`config.mk`:
```
export PLATFORM = asap7
export DESIGN_NAME = ihp_sram_port_arbiter
export DESIGN_NICKNAME = d
export VERILOG_FILES = /design/src/rtl/ihp_sram_port_arbiter.sv
export SDC_FILE = /design/constraint.sdc
export NUM_CORES = 1
export LEC_CHECK = 0
export ABC_AREA = 1
export BUFFER_PORTS_ARGS = -buffer_cell BUFx2_ASAP7_75t_R
export CORE_ASPECT_RATIO = 1.2
export CORE_MARGIN = 2
export CORE_UTILIZATION = 56
export CORNER = TC
export DETAILED_ROUTE_END_ITERATION = 16
export MAX_ROUTING_LAYER = M5
export PLACE_DENSITY = 0.87
export SETUP_SLACK_MARGIN = 30.0
export SYNTH_ARGS = -nofsm -noshare
export SYNTH_HDL_FRONTEND = slang
export SYNTH_SLANG_ARGS = --single-unit
```
`constraint.sdc`:
```
# times in ps, capacitances in fF
create_clock -name UserCLK -period 400 [get_ports UserCLK]
set_input_delay 20 -clock UserCLK [delete_from_list [all_inputs] [get_ports UserCLK]]
set_output_delay 20 -clock UserCLK [all_outputs]
set_load 2 [all_outputs]
```
`src/rtl/ihp_sram_port_arbiter.sv`:
```
// ihp_sram_port_arbiter: two requesters sharing one single-port IHP SRAM macro, with optional zero-fill after reset
module ihp_sram_port_arbiter #(
  parameter int ADDR_WIDTH = 10,
  parameter int DATA_WIDTH = 32,
  parameter bit INIT_ZERO = 1'b1,
  parameter bit FIXED_PRIORITY = 1'b0
) (
  input  logic                  UserCLK,
  input  logic                  reset,
  input  logic                  a_req,
  input  logic                  a_we,
  input  logic [ADDR_WIDTH-1:0] a_addr,
  input  logic [DATA_WIDTH-1:0] a_wdata,
  input  logic [DATA_WIDTH-1:0] a_bm,
  output logic                  a_gnt,
  output logic                  a_rvalid,
  output logic [DATA_WIDTH-1:0] a_rdata,
  input  logic                  b_req,
  input  logic                  b_we,
  input  logic [ADDR_WIDTH-1:0] b_addr,
  input  logic [DATA_WIDTH-1:0] b_wdata,
  input  logic [DATA_WIDTH-1:0] b_bm,
  output logic                  b_gnt,
  output logic                  b_rvalid,
  output logic [DATA_WIDTH-1:0] b_rdata,
  output logic                  sram_men,
  output logic                  sram_wen,
  output logic                  sram_ren,
  output logic [ADDR_WIDTH-1:0] sram_addr,
  output logic [DATA_WIDTH-1:0] sram_din,
  output logic [DATA_WIDTH-1:0] sram_bm,
  input  logic [DATA_WIDTH-1:0] sram_dout,
  output logic                  init_done
);
  localparam logic [0:0] S_INIT = 1'b0;
  localparam logic [0:0] S_RUN  = 1'b1;
  logic [0:0] state;
  logic [ADDR_WIDTH-1:0] cnt;
  logic prio_b, a_win, any_gnt, sel_we;
  logic rv1, own1, rv2, own2;
  logic [ADDR_WIDTH-1:0] sel_addr;
  logic [DATA_WIDTH-1:0] sel_wdata, sel_bm, a_hold, b_hold;
  // A takes the slot when alone, under fixed priority, or when it is A's round-robin turn
  assign a_win     = a_req & (~b_req | FIXED_PRIORITY | ~prio_b);
  assign a_gnt     = init_done & a_win;
  assign b_gnt     = init_done & b_req & ~a_win;
  assign any_gnt   = a_gnt | b_gnt;
  assign sel_we    = a_gnt ? a_we : b_we;
  assign sel_addr  = a_gnt ? a_addr : b_addr;
  assign sel_wdata = a_gnt ? a_wdata : b_wdata;
  assign sel_bm    = a_gnt ? a_bm : b_bm;
  // read data passes straight through while valid, then is held for the owner
  assign a_rvalid  = rv2 & ~own2;
  assign b_rvalid  = rv2 & own2;
  assign a_rdata   = a_rvalid ? sram_dout : a_hold;
  assign b_rdata   = b_rvalid ? sram_dout : b_hold;
  // sweep counter, run state and round-robin pointer (prio_b set = B wins the next conflict)
  always_ff @(posedge UserCLK)
    if (reset) begin
      state     <= INIT_ZERO ? S_INIT : S_RUN;
      cnt       <= '0;
      init_done <= 1'b0;
      prio_b    <= 1'b0;
    end else begin
      if (state == S_INIT) begin
        cnt <= cnt + 1'b1;
        if (&cnt) state <= S_RUN;
      end
      init_done <= state == S_RUN;
      prio_b    <= a_gnt ? 1'b1 : b_gnt ? 1'b0 : prio_b;
    end
  // registered macro drive: zero-fill during the sweep, granted command afterwards
  always_ff @(posedge UserCLK)
    if (reset) begin
      sram_men  <= 1'b0;
      sram_wen  <= 1'b0;
      sram_ren  <= 1'b0;
      sram_addr <= '0;
      sram_din  <= '0;
      sram_bm   <= '0;
    end else if (state == S_INIT) begin
      sram_men  <= 1'b1;
      sram_wen  <= 1'b1;
      sram_ren  <= 1'b0;
      sram_addr <= cnt;
      sram_din  <= '0;
      sram_bm   <= '1;
    end else begin
      sram_men <= any_gnt;
      sram_wen <= any_gnt & sel_we;
      sram_ren <= any_gnt & ~sel_we;
      if (any_gnt) begin
        sram_addr <= sel_addr;
        sram_din  <= sel_we ? sel_wdata : '0;
        sram_bm   <= sel_we ? sel_bm : '0;
      end
    end
  // owner tag follows each read through the macro's one-cycle latency
  always_ff @(posedge UserCLK)
    if (reset) begin
      rv1    <= 1'b0;
      own1   <= 1'b0;
      rv2    <= 1'b0;
      own2   <= 1'b0;
      a_hold <= '0;
      b_hold <= '0;
    end else begin
      rv1    <= any_gnt & ~sel_we;
      own1   <= b_gnt;
      rv2    <= rv1;
      own2   <= own1;
      a_hold <= a_rdata;
      b_hold <= b_rdata;
    end
endmodule

```
`asap7_excerpts/config.mk`:
```
# Some lines of asap7/config.mk
# A value set with ?= is a default, which the design's own settings replace.
export DONT_USE_CELLS          = *x1p*_ASAP7* *xp*_ASAP7*
export DONT_USE_CELLS          += SDF* ICG*
export IO_PLACER_H             ?= M4
export IO_PLACER_V             ?= M5
export MIN_ROUTING_LAYER       ?= M2
export MIN_CLK_ROUTING_LAYER   ?= M4
export MAX_ROUTING_LAYER       ?= M7
```
`asap7_excerpts/tech.lef`:
```
# Some lines of asap7/lef/asap7_tech_1x_201209.lef
LAYER M1
  TYPE ROUTING ;
  DIRECTION VERTICAL ;
  PITCH 0.036 ;
  WIDTH 0.018 ;
END M1
LAYER M2
  TYPE ROUTING ;
  DIRECTION HORIZONTAL ;
  WIDTH 0.018 ;
  PITCH 0.045 0.036 ;
END M2
LAYER M3
  TYPE ROUTING ;
  DIRECTION VERTICAL ;
  PITCH 0.036 ;
  WIDTH 0.018 ;
END M3
LAYER M4
  TYPE ROUTING ;
  DIRECTION HORIZONTAL ;
  PITCH 0.048 ;
  WIDTH 0.024 ;
END M4
LAYER M5
  TYPE ROUTING ;
  DIRECTION VERTICAL ;
  PITCH 0.048 ;
  WIDTH 0.024 ;
END M5
LAYER M6
  TYPE ROUTING ;
  DIRECTION HORIZONTAL ;
  PITCH 0.064 ;
  WIDTH 0.032 ;
END M6
LAYER M7
  TYPE ROUTING ;
  DIRECTION VERTICAL ;
  PITCH 0.064 ;
  WIDTH 0.032 ;
  TYPE ROUTING ;
  DIRECTION VERTICAL ;
END M7
# Some lines of asap7/lef/asap7sc7p5t_28_R_1x_220121a.lef
SITE asap7sc7p5t
  CLASS CORE ;
  SIZE 0.054 BY 0.270 ;
END asap7sc7p5t
```
`asap7_excerpts/setRC.tcl`:
```
# Some lines of asap7/setRC.tcl
# Resistance in kohm and capacitance in fF, per um of wire. Final timing uses extracted values instead.
set_layer_rc -layer M2 -resistance 4.62311E-02 -capacitance 1.84542E-01
set_layer_rc -layer M3 -resistance 3.63251E-02 -capacitance 1.53955E-01
set_layer_rc -layer M4 -resistance 2.03083E-02 -capacitance 1.89434E-01
set_layer_rc -layer M5 -resistance 1.93005E-02 -capacitance 1.71593E-01
set_layer_rc -layer M6 -resistance 1.18619E-02 -capacitance 1.76146E-01
set_layer_rc -layer M7 -resistance 1.25311E-02 -capacitance 1.47030E-01
set_wire_rc -signal -resistance 3.23151E-02 -capacitance 1.73323E-01
set_wire_rc -clock -resistance 5.13971E-02 -capacitance 1.44549E-01
```
`asap7_excerpts/cells.lib`:
```
/* Parts of the Liberty data used for synthesis and timing (excerpt, values as in the source).
   Cells: for some kinds of gate, the type with the most total area after synthesis (run 1). It also
   covers part of the worst setup path after synthesis (run 1). Some of that path's arcs have their
   delay table, with only the index points near the path's slews and loads. Of an arc's conditions,
   only those that set its delay on the path are kept. Units and nominal conditions, the same in
   each file, are given once. Other cells, attributes and tables are omitted. */
/* asap7/lib/NLDM/asap7sc7p5t_AO_RVT_TT_nldm_211120.lib.gz */
library (asap7sc7p5t_AO_RVT_TT_nldm_211120) {
  delay_model : table_lookup;
  capacitive_load_unit (1,ff);
  leakage_power_unit : "1pW";
  time_unit : "1ps";
  voltage_unit : "1V";
  nom_temperature : 25;
  nom_voltage : 0.7;
  operating_conditions (PVT_0P7V_25C) {
    process : 1;
    temperature : 25;
    voltage : 0.7;
  }
  cell (AOI21x1_ASAP7_75t_R) {
    area : 0.11664;
    leakage_power () {
      value : 126.959;
    }
    pin (Y) {
      direction : output;
      function : "(!A1 * !B) + (!A2 * !B)";
    }
    pin (A1) {
      direction : input;
      capacitance : 1.11252;
      rise_capacitance : 1.09883;
      fall_capacitance : 1.11252;
    }
    pin (A2) {
      direction : input;
      capacitance : 0.963289;
      rise_capacitance : 0.963289;
      fall_capacitance : 0.962465;
    }
    pin (B) {
      direction : input;
      capacitance : 1.13437;
      rise_capacitance : 1.13437;
      fall_capacitance : 1.1324;
    }
  }
}
/* asap7/lib/NLDM/asap7sc7p5t_INVBUF_RVT_TT_nldm_220122.lib.gz */
library (asap7sc7p5t_INVBUF_RVT_TT_nldm_211120) {
  lu_table_template (delay_template_7x7_x1) {
    variable_1 : input_net_transition;
    variable_2 : total_output_net_capacitance;
  }
  cell (BUFx3_ASAP7_75t_R) {
    area : 0.08748;
    pin (Y) {
      direction : output;
      function : "A";
      timing () {
        related_pin : "A";
        timing_sense : positive_unate;
        timing_type : combinational;
        cell_rise (delay_template_7x7_x1) {
          index_1 ("20, 40");
          index_2 ("5.76, 11.52");
          values ( \
            "26.961, 34.7612", \
            "32.3295, 40.228" \
          );
        }
      }
    }
    pin (A) {
      direction : input;
      capacitance : 0.62959;
      rise_capacitance : 0.62959;
      fall_capacitance : 0.629566;
    }
  }
  cell (INVx1_ASAP7_75t_R) {
    area : 0.04374;
    pin (Y) {
      direction : output;
      function : "!A";
      timing () {
        related_pin : "A";
        timing_sense : negative_unate;
        timing_type : combinational;
        cell_rise (delay_template_7x7_x1) {
          index_1 ("40, 80, 160");
          index_2 ("1.44, 2.88, 5.76");
          values ( \
            "20.6986, 28.2361, 39.9619", \
            "28.1233, 38.7407, 54.3196", \
            "38.3047, 53.061, 74.7708" \
          );
        }
      }
    }
    pin (A) {
      direction : input;
      capacitance : 0.619928;
      rise_capacitance : 0.619928;
      fall_capacitance : 0.619647;
    }
  }
}
/* asap7/lib/NLDM/asap7sc7p5t_OA_RVT_TT_nldm_211120.lib.gz */
library (asap7sc7p5t_OA_RVT_TT_nldm_211120) {
  lu_table_template (delay_template_7x7_x1) {
    variable_1 : input_net_transition;
    variable_2 : total_output_net_capacitance;
  }
  cell (OAI21x1_ASAP7_75t_R) {
    area : 0.11664;
    pin (Y) {
      direction : output;
      function : "(!A1 * !A2) + (!B)";
      timing () {
        related_pin : "B";
        timing_sense : negative_unate;
        timing_type : combinational;
        when : "(!A1 * A2)";
        cell_fall (delay_template_7x7_x1) {
          index_1 ("20, 40, 80");
          index_2 ("5.76, 11.52");
          values ( \
            "27.5656, 44.0847", \
            "34.3845, 50.7779", \
            "45.1841, 64.108" \
          );
        }
      }
    }
    pin (A1) {
      direction : input;
      capacitance : 1.1124;
      rise_capacitance : 1.1124;
      fall_capacitance : 1.09705;
    }
    pin (A2) {
      direction : input;
      capacitance : 0.952497;
      rise_capacitance : 0.952497;
      fall_capacitance : 0.952422;
    }
    pin (B) {
      direction : input;
      capacitance : 1.25069;
      rise_capacitance : 1.24855;
      fall_capacitance : 1.25069;
    }
  }
}
/* asap7/lib/NLDM/asap7sc7p5t_SEQ_RVT_TT_nldm_220123.lib */
library (asap7sc7p5t_SEQ_RVT_TT_nldm_220123) {
  cell (DFFHQNx1_ASAP7_75t_R) {
    area : 0.2916;
    leakage_power () {
      value : 229.737;
    }
    pin (QN) {
      direction : output;
      function : "IQN";
    }
    pin (CLK) {
      direction : input;
      capacitance : 0.474736;
      rise_capacitance : 0.474467;
      fall_capacitance : 0.474736;
    }
    pin (D) {
      direction : input;
      capacitance : 0.558822;
      rise_capacitance : 0.558822;
      fall_capacitance : 0.555706;
    }
    ff (IQN,IQNN) {
      clocked_on : "CLK";
      next_state : "!D";
    }
  }
}
/* asap7/lib/NLDM/asap7sc7p5t_SIMPLE_RVT_TT_nldm_211120.lib.gz */
library (asap7sc7p5t_SIMPLE_RVT_TT_nldm_211120) {
  lu_table_template (delay_template_7x7_x1) {
    variable_1 : input_net_transition;
    variable_2 : total_output_net_capacitance;
  }
  cell (NAND2x1_ASAP7_75t_R) {
    area : 0.08748;
    leakage_power () {
      value : 91.2355;
    }
    pin (Y) {
      direction : output;
      function : "(!A) + (!B)";
      timing () {
        related_pin : "B";
        timing_sense : negative_unate;
        timing_type : combinational;
        cell_fall (delay_template_7x7_x1) {
          index_1 ("20, 40, 80");
          index_2 ("0.72, 1.44, 2.88");
          values ( \
            "10.2158, 13.1088, 17.7457", \
            "12.9037, 16.8992, 23.1671", \
            "15.9811, 21.3879, 30.0204" \
          );
        }
      }
    }
    pin (A) {
      direction : input;
      capacitance : 0.990183;
      rise_capacitance : 0.990183;
      fall_capacitance : 0.953971;
    }
    pin (B) {
      direction : input;
      capacitance : 0.990331;
      rise_capacitance : 0.988843;
      fall_capacitance : 0.990331;
    }
  }
}
```
Word level (Yosys, flattened, before mapping) --
Cells that the tools add are included.
Storage, ports and cells: register bits 158, input port bits 186, output and inout bits 146
Operators by class: $add $sub $neg 1, equal/unequal tests 1, multiplexer cells 18, bitwise operators 16, reduce and logical (&&, ||, !) cells 3
Operators with widths (count):
- two-way mux 32 bit | 8
- two-way mux 10 bit | 3
- adder 10 x 1 -> 10 bit (second input constant) | 1
- AND reduction 10 bit | 1
- AND 1 bit | 8
- two-way mux 1 bit | 7
- NOT 1 bit | 6
- != test 2 x 1 -> 1 bit (second input constant) | 1
- bitwise OR 1 bit | 2
- nonzero test 2 bit | 1
- OR reduction 2 bit | 1

Logic depth before layout (Yosys ltp) --
Gate-level depths: netlist (run 1).
word-level depth 8, depth in mapped cells 9, depth with buffers taken out 7

Worst setup path after synthesis (run 1) --
No wires, ideal clock.
path type register to register, start register init_done, end register sram_bm[0], setup time 21.5 ps, arrival time 252.3 ps, data required time 378.5 ps, setup slack 126.2 ps, stages on the path, launching flop included 8, period minus slack after synthesis 273.8 ps, path through DFFHQNx1 > INVx1 > OAI21x1 > AOI21x1 > BUFx4f > BUFx3 > NAND2x1 > AOI21x1
On the way: word-level cells in the longest chain between the ends 5
Ends and longest elaborated chain:
- start: declaration | line 33 | output logic init_done
- start signal: assignment | line 62 | init_done <= 1'b0;
- start signal: assignment | line 69 | init_done <= state == S_RUN;
- AND 1 bit | line 45 | assign a_gnt = init_done & a_win;
- two-way mux 32 bit / two-way mux 1 bit (equally long branches) | line 51, 48
- two-way mux 32 bit | line 95 | sram_bm <= sel_we ? sel_bm : '0;
- two-way mux 32 bit | line 92 | if (any_gnt) begin
- two-way mux 32 bit | line 81 | end else if (state == S_INIT) begin
- end signal: assignment | line 95
- end: declaration | line 31 | output logic [DATA_WIDTH-1:0] sram_bm,
Parallel ways exist; a longest one is shown, timed or not. The select of a mux whose other input is x is not followed. A chain may end at the register's enable or synchronous reset.

Final worst setup path (run 1) --
start register init_done, end register sram_bm[20]
Same word-level chain as after synthesis.

The excerpt's cells in the synthesized netlist (run 1) --
Cells by type:
- DFFHQNx1 | count 158, area 46.073 um^2
- NAND2x1 | count 296, area 25.894 um^2
- AOI21x1 | count 89, area 10.381 um^2
- INVx1 | count 94, area 4.112 um^2
- OAI21x1 | count 15, area 1.750 um^2
- BUFx3 | count 13, area 1.137 um^2
- other types (12) | count 349, area 30.880 um^2
- all cells | count 1014, area 120.227 um^2

Worst setup path after synthesis (run 1), arc by arc --
No wires, ideal clock.
Start of the path: path type register to register, launch clock arrival 0.0 ps
Arc by arc:
- DFFHQNx1 | arc CLK->QN, edge in and out rise->fall, slew at the input 0.0 ps, load 3.85 fF, cell delay 61.4 ps
- INVx1 | arc A->Y, edge in and out fall->rise, slew at the input 41.1 ps, load 5.14 fF, cell delay 37.8 ps
- OAI21x1 | arc B->Y, edge in and out rise->fall, slew at the input 51.7 ps, load 6.28 fF, cell delay 39.1 ps
- AOI21x1 | arc B->Y, edge in and out fall->rise, slew at the input 50.5 ps, load 1.54 fF, cell delay 25.7 ps
- BUFx4f | arc A->Y, edge in and out rise->rise, slew at the input 30.1 ps, load 8.09 fF, cell delay 29.8 ps
- BUFx3 | arc A->Y, edge in and out rise->rise, slew at the input 22.1 ps, load 9.89 fF, cell delay 33.1 ps
- NAND2x1 | arc B->Y, edge in and out rise->fall, slew at the input 33.0 ps, load 0.96 fF, cell delay 13.2 ps
- AOI21x1 | arc A2->Y, edge in and out fall->rise, slew at the input 15.2 ps, load 0.56 fF, cell delay 12.2 ps
End of the path: arrival time 252.3 ps, data required time 378.5 ps, setup slack 126.2 ps

==> flow_summary_export.csv, run 1 <==
group,metric,value,unit
critical_path,critPathRequiredTime,466,ps
layout,diodes,0,
detailed_routing,drtIter0Drc,332,
floorplanning,die_w,17.4,um
floorplanning,core,208,um^2
sta,setup_violations,0,
placement,port_buffers,331,
critical_path,path_class,"register to register",
logic_synthesis,synth_compound_area_share,18.4,%
logic_synthesis,ys_ff_latch,158,
sta,worstMarginPinSlew,207,ps
floorplanning,num_rows,58,
global_route,grt_pass1_wl,5700,um
detailed_routing,wl_per_cell,2.40,um
sta,finClkSkew,4.95,ps
detailed_routing,ant_nets,0,
min_path,min_path_type,"input pin to register",
placement,gp_congestion,0.645,
critical_path,cp.arrival,438,ps
clock_tree,clock-sinks,158,
sta,max_slew_margin,35.4,%
detailed_routing,drc,0,
detailed_routing,routed_wirelength,4340,um
clock_tree,root_buffer,"BUFx4",
clock_tree,tritoncts,"done",
sta,fin_crit_sh,93.0,%
floorplanning,die_y,20.1,um
logic_synthesis,synth_xor_area_share,0,%
critical_path,rrSetupSlack,28,ps
logic_synthesis,synth_seq_area_share,38.3,%
placement,dp_hpwl,2330,um
logic_synthesis,synth_fp_nets,1200,
logic_synthesis,synth_top_cell_by_area,"DFFHQNx1",
critical_path,crit_fanout,55,
power,power_density,6560,nW/um^2
critical_path,startpoint_type,"register",
global_route,grt_pass1_vias,10800,
sta,drv_slew,0,
clock_tree,tritoncts.num_buffers,17,
global_route,grt_overflow,0,
floorplanning,start_util,57.8,%
sta,period_minus_slack,372,ps
global_route,grt_usage,16.6,%
power,peakVddDrop,3250,uV
logic_synthesis,synthCells,1014,
sta,rsz0062_at_grt,"false",
sta,hold_viol_final,0,
logic_synthesis,synth_comb_area_leader,"simple AND/OR/NAND/NOR gates",
detailed_routing,dr.pass1.iters,6,
clock_tree,cts_buffer_depth,2,
floorplanning,io_pins,332,
job,drv_cap,0,
logic_synthesis,netlist.area_leader.share,38.3,%
clock_tree,clk-insertion-delay-late,85,ps
clock_tree,htreeDepth,4,
run_status,outcome,"complete, no violations",
logic_synthesis,avgSynthCellArea,0.119,um^2
logic_synthesis,synth_area,120,um^2
critical_path,critPathCaptureType,"register",
global_route,grt_max_degree,75,
layout,synthToLayoutAreaGrowth,49.8,%
floorplanning,die-area,348,um^2
power,power_leakage,178,nW
logic_synthesis,synthAdderAreaFrac,0,%
detailed_routing,vias,12000,
logic_synthesis,synthSimpleGateAreaFrac,35.6,%
sta,fmax,2690,MHz
clock_tree,clkTransAtPathRegs,18,ps
detailed_routing,via_per_inst,6.64,
layout,nets,1863,
sta,final.setup.tns,0,ps
layout,layout-drive-gt1-share,50.9,%
logic_synthesis,synth_area_leaders,"DFFHQNx1 38%, NAND2x1 22%, AOI21x1 8.6%",
logic_synthesis,ys_warn_count,1,
logic_synthesis,synthDistinctLibCells,18,
layout,fin_util,86.6,%
cell usage in the layout, fill, tap and decap left out, types with 15 or more instances in the layout:
cell type | netlist | layout
AND2x2 | 76 | 76
NOR2x1 | 92 | 91
OAI21x1 | 15 | 15
AOI21x1 | 89 | 89
BUFx2 | 53 | 694
BUFx10 | 0 | 16
OA21x2 | 36 | 36
DFFHQNx1 | 158 | 158
NAND2x1 | 296 | 296
AO21x1 | 67 | 67
INVx1 | 94 | 91
final timing paths:
kind                       to      start  cells after the start
hold reg to reg           rv2        rv1                      1
setup / recovery  sram_bm[20]  init_done                      9
setup reg to reg  sram_bm[20]  init_done                      9
hold / removal     sram_bm[7]    b_bm[7]                      6
cell type report:
cell class / count / area (um^2)
Tap cell: 116 / 3.38
Fill cell: 632 / 27.9
Timing Repair Buffer: 711 / 52.4
Clock inverter: 9 / 3.06
Sequential cell: 158 / 46.1
Multi-Input combinational cell: 695 / 65.0
Inverter: 94 / 4.16
Clock buffer: 23 / 5.99
Yosys cell counts (all sizes together):
cell type	count
NAND2	296
DFFHQN	158
INV	94
NOR2	92
AOI21	89
AND2	76
AO21	67
BUF	67
OA21	36
OAI21	15
AND3	14
NAND3	3
AOI211	2
NOR3	2
OR3	2
OA211	1
where the power goes:
group	internal [mW]	total (mW)	switching [mW]
Combinational	0.0780	0.139	0.0605
Sequential	0.469	0.474	0.00448
Clock	0.344	0.568	0.224
Total	0.891	1.18	0.289
cell families (layout without fill, tap and decap cells):
family | after synthesis | count (layout)
AO/OA/AOI/OAI | 210 | 210
buffers and inverters | 161 | 837
flip-flops | 158 | 158
AND/OR/NAND/NOR | 485 | 485
sequential cells by signal, indices dropped and copies added (netlist names), 10 cells and up:
name       cells
sram_bm       32
sram_din      32
cnt           10
sram_addr     10
b_hold        32
a_hold        32
per-stage QoR:
| step | area, um^2 | hold WS [ps] | power (mW) | setup slack, ps | std cells |
|---|---|---|---|---|---|
| finish | 180 | 6.30 | 1.18 | 28.0 | 1806 |
| global route | 180 | 3.48 | 1.20 | 27.5 | 1806 |
| CTS | 174 | -22.1 | 1.16 | 32.5 | 1731 |
| detailed placement | 144 | 49.2 | 0.574 | 76.6 | 1407 |
| global placement | 144 | 49.0 | 0.573 | 81.1 | 1407 |
| floorplan | 120 | 45.0 | 0.528 | 126 | 1014 |
per-layer routing:
metal	vias to the layer above	wire [um]	global-route usage, %
M2	6121	1260	23.4
M4	243	627	7.09
M1	4452	-	-
M3	1171	2160	26.2
M5	0	294	5.84
M7	-	0	-
M6	0	0	-
critical path, stage by stage (launching register included):
cell and delay [ps]:
DFFHQNx1 73, INVx2 40, NAND2x1 33, BUFx6f 45, NAND2x1 28, NAND2x1 20
BUFx2 22, NAND2x1 9, BUFx2 26, AOI21x1 12
what timing repair did:
action | 4_1_cts | 5_1_grt
endpoints found under the hold margin | 145 | 24
setup buffers | 0 | 4
endpoints found under the setup margin | 0 | 61
gates resized for setup | 0 | 2
hold buffers | 292 | 71
No activity file was read; power rests on OpenSTA's default activity.
==> inputs of run 2 (changes only) <==
--- a/config.mk
+++ b/config.mk
@@ -12,7 +12,6 @@
 export CORE_UTILIZATION = 56
 export CORNER = TC
 export DETAILED_ROUTE_END_ITERATION = 16
-export MAX_ROUTING_LAYER = M5
 export PLACE_DENSITY = 0.87
 export SETUP_SLACK_MARGIN = 30.0
 export SYNTH_ARGS = -nofsm -noshare
==> constraint.sdc (replaced) <==
# times in ps, capacitances in fF
create_clock -name UserCLK -period 440 [get_ports UserCLK]
set_input_delay 22 -clock UserCLK [delete_from_list [all_inputs] [get_ports UserCLK]]
set_output_delay 22 -clock UserCLK [all_outputs]
set_load 2 [all_outputs]
==> flow_summary_export.csv, run 2 (synthesis gave the netlist of run 1 again) <==
group,metric,value,unit
detailed_routing,dr.pass1.iters,7,
job,drv_cap,0,
clock_tree,post_cts.repair.setup_buffers,0,
detailed_routing,m2_length,1170,um
detailed_routing,wl_m4,668,um
placement,port_buffers,331,
sta,fmax,2560,MHz
sta,hold_viol_final,0,
detailed_routing,vias,11600,
detailed_routing,drc,0,
global_route,grt_pass1_vias,10700,
clock_tree,clock-sinks,158,
critical_path,crit_fanout,55,
clock_tree,cts_buffer_depth,2,
detailed_routing,drtIter0Drc,211,
critical_path,critPathCaptureType,"register",
power,power_leakage,172,nW
run_status,outcome,"complete, no violations",
layout,final_common_cell,"BUFx2",
clock_tree,root_buffer,"BUFx4",
placement,dp_hpwl,2330,um
sta,rsz0062_at_grt,"false",
detailed_routing,wl_per_cell,2.32,um
sta,fin_crit_sh,88.6,%
min_path,min_path_type,"input pin to register",
sta,period_minus_slack,390,ps
clock_tree,tritoncts,"done",
floorplanning,num_rows,58,
floorplanning,io_pins,332,
detailed_routing,ant_nets,0,
critical_path,critPathRequiredTime,506,ps
sta,finClkSkew,5.26,ps
layout,final_cell_mix,"674 x BUFx2, 296 x NAND2x1, 158 x DFFHQNx1",
power,peakVddDrop,3300,uV
clock_tree,tritoncts.num_buffers,17,
critical_path,cp.arrival,456,ps
detailed_routing,via_per_inst,6.54,
floorplanning,core,208,um^2
floorplanning,die_y,20.1,um
sta,max_slew_margin,12.4,%
sta,holdWs,2.13,ps
floorplanning,die_w,17.4,um
floorplanning,start_util,57.8,%
detailed_routing,wl_m3,2010,um
sta,final.setup.tns,0,ps
clock_tree,htreeDepth,4,
global_route,grt_overflow,0,
power,power_density,5420,nW/um^2
global_route,grt_max_degree,67,
detailed_routing,routed_wirelength,4130,um
sta,worstMarginPinSlew,280,ps
clock_tree,clk-insertion-delay-late,85,ps
critical_path,startpoint_type,"register",
layout,fill_cells,676,
global_route,grt_pass1_wl,5680,um
critical_path,path_class,"register to register",
sta,drv_slew,0,
clock_tree,clkTransAtPathRegs,17,ps
layout,multiInputGateArea,65.0,um^2
sta,setup_violations,0,
layout,nets,1838,
layout,diodes,0,
floorplanning,die-area,348,um^2
layout,layout-drive-gt1-share,50.1,%
layout,synthToLayoutAreaGrowth,45.7,%
global_route,grt_usage,12.7,%
layout,seq_area,46.1,um^2
placement,gp_congestion,0.579,
[run 2: path summary, 6_finish.rpt]
| kind | cells past startpoint | start | slack [ps] | end |
|---|---|---|---|---|
| worst min-delay path | 6 | a_bm[11] | 2 | sram_bm[11] |
| worst max-delay path | 9 | init_done | 50 | sram_bm[13] |
| worst min register to register | 1 | rv1 | 45 | rv2 |
| worst max register to register | 9 | init_done | 50 | sram_bm[13] |
[run 2: metal layers]
layer	global-route usage, %	up-vias	part of all wire [%]
M2	22.4	5924	28
M1	-	4402	-
M3	25.7	1075	49
M7	0	-	0.17
M5	6.06	4	6.5
M6	0	2	0.048
M4	8.43	234	16
[run 2: power by group]
part,leakage (nW),switching [mW],internal (mW)
combinational,129,0.0533,0.0691
sequential,34.9,0.00389,0.427
clock,7.59,0.194,0.201
[run 2: worst max-delay path, cell delays in order (launching register included)]
cell	delay, ps
DFFHQNx1	69
INVx1	58
NAND2x1	41
BUFx6f	53
NAND2x1	27
NAND2x1	19
BUFx2	23
NAND2x1	8
BUFx2	27
AOI21x1	12
[run 2: what timing repair did]
action	4_1_cts	5_1_grt
hold buffers	289	54
endpoints found under the setup margin	0	1
hold endpoints to repair	147	24
gates resized for setup	0	1
[run 2: cell type report]
cell class / instances / share of cell area [%]
Sequential cell: 158 / 26.3
Timing Repair Buffer: 686 / 28.8
Tap cell: 116 / 1.93
Clock buffer: 18 / 2.17
Multi-Input combinational cell: 695 / 37.1
Clock inverter: 14 / 1.31
Inverter: 94 / 2.36
[run 2: metrics by stage]
step	utilization [%]	std cells	setup WS (ps)	power, mW	instance area (um^2)
2_1_floorplan	-	1014	166	0.480	120
3_3_place_gp	69.2	1406	125	0.521	144
3_5_place_dp	69.2	1406	120	0.522	144
4_1_cts	82.3	1727	55.9	0.934	171
5_1_grt	84.2	1781	40.6	0.965	175
6_report	84.2	1781	50.1	0.949	175
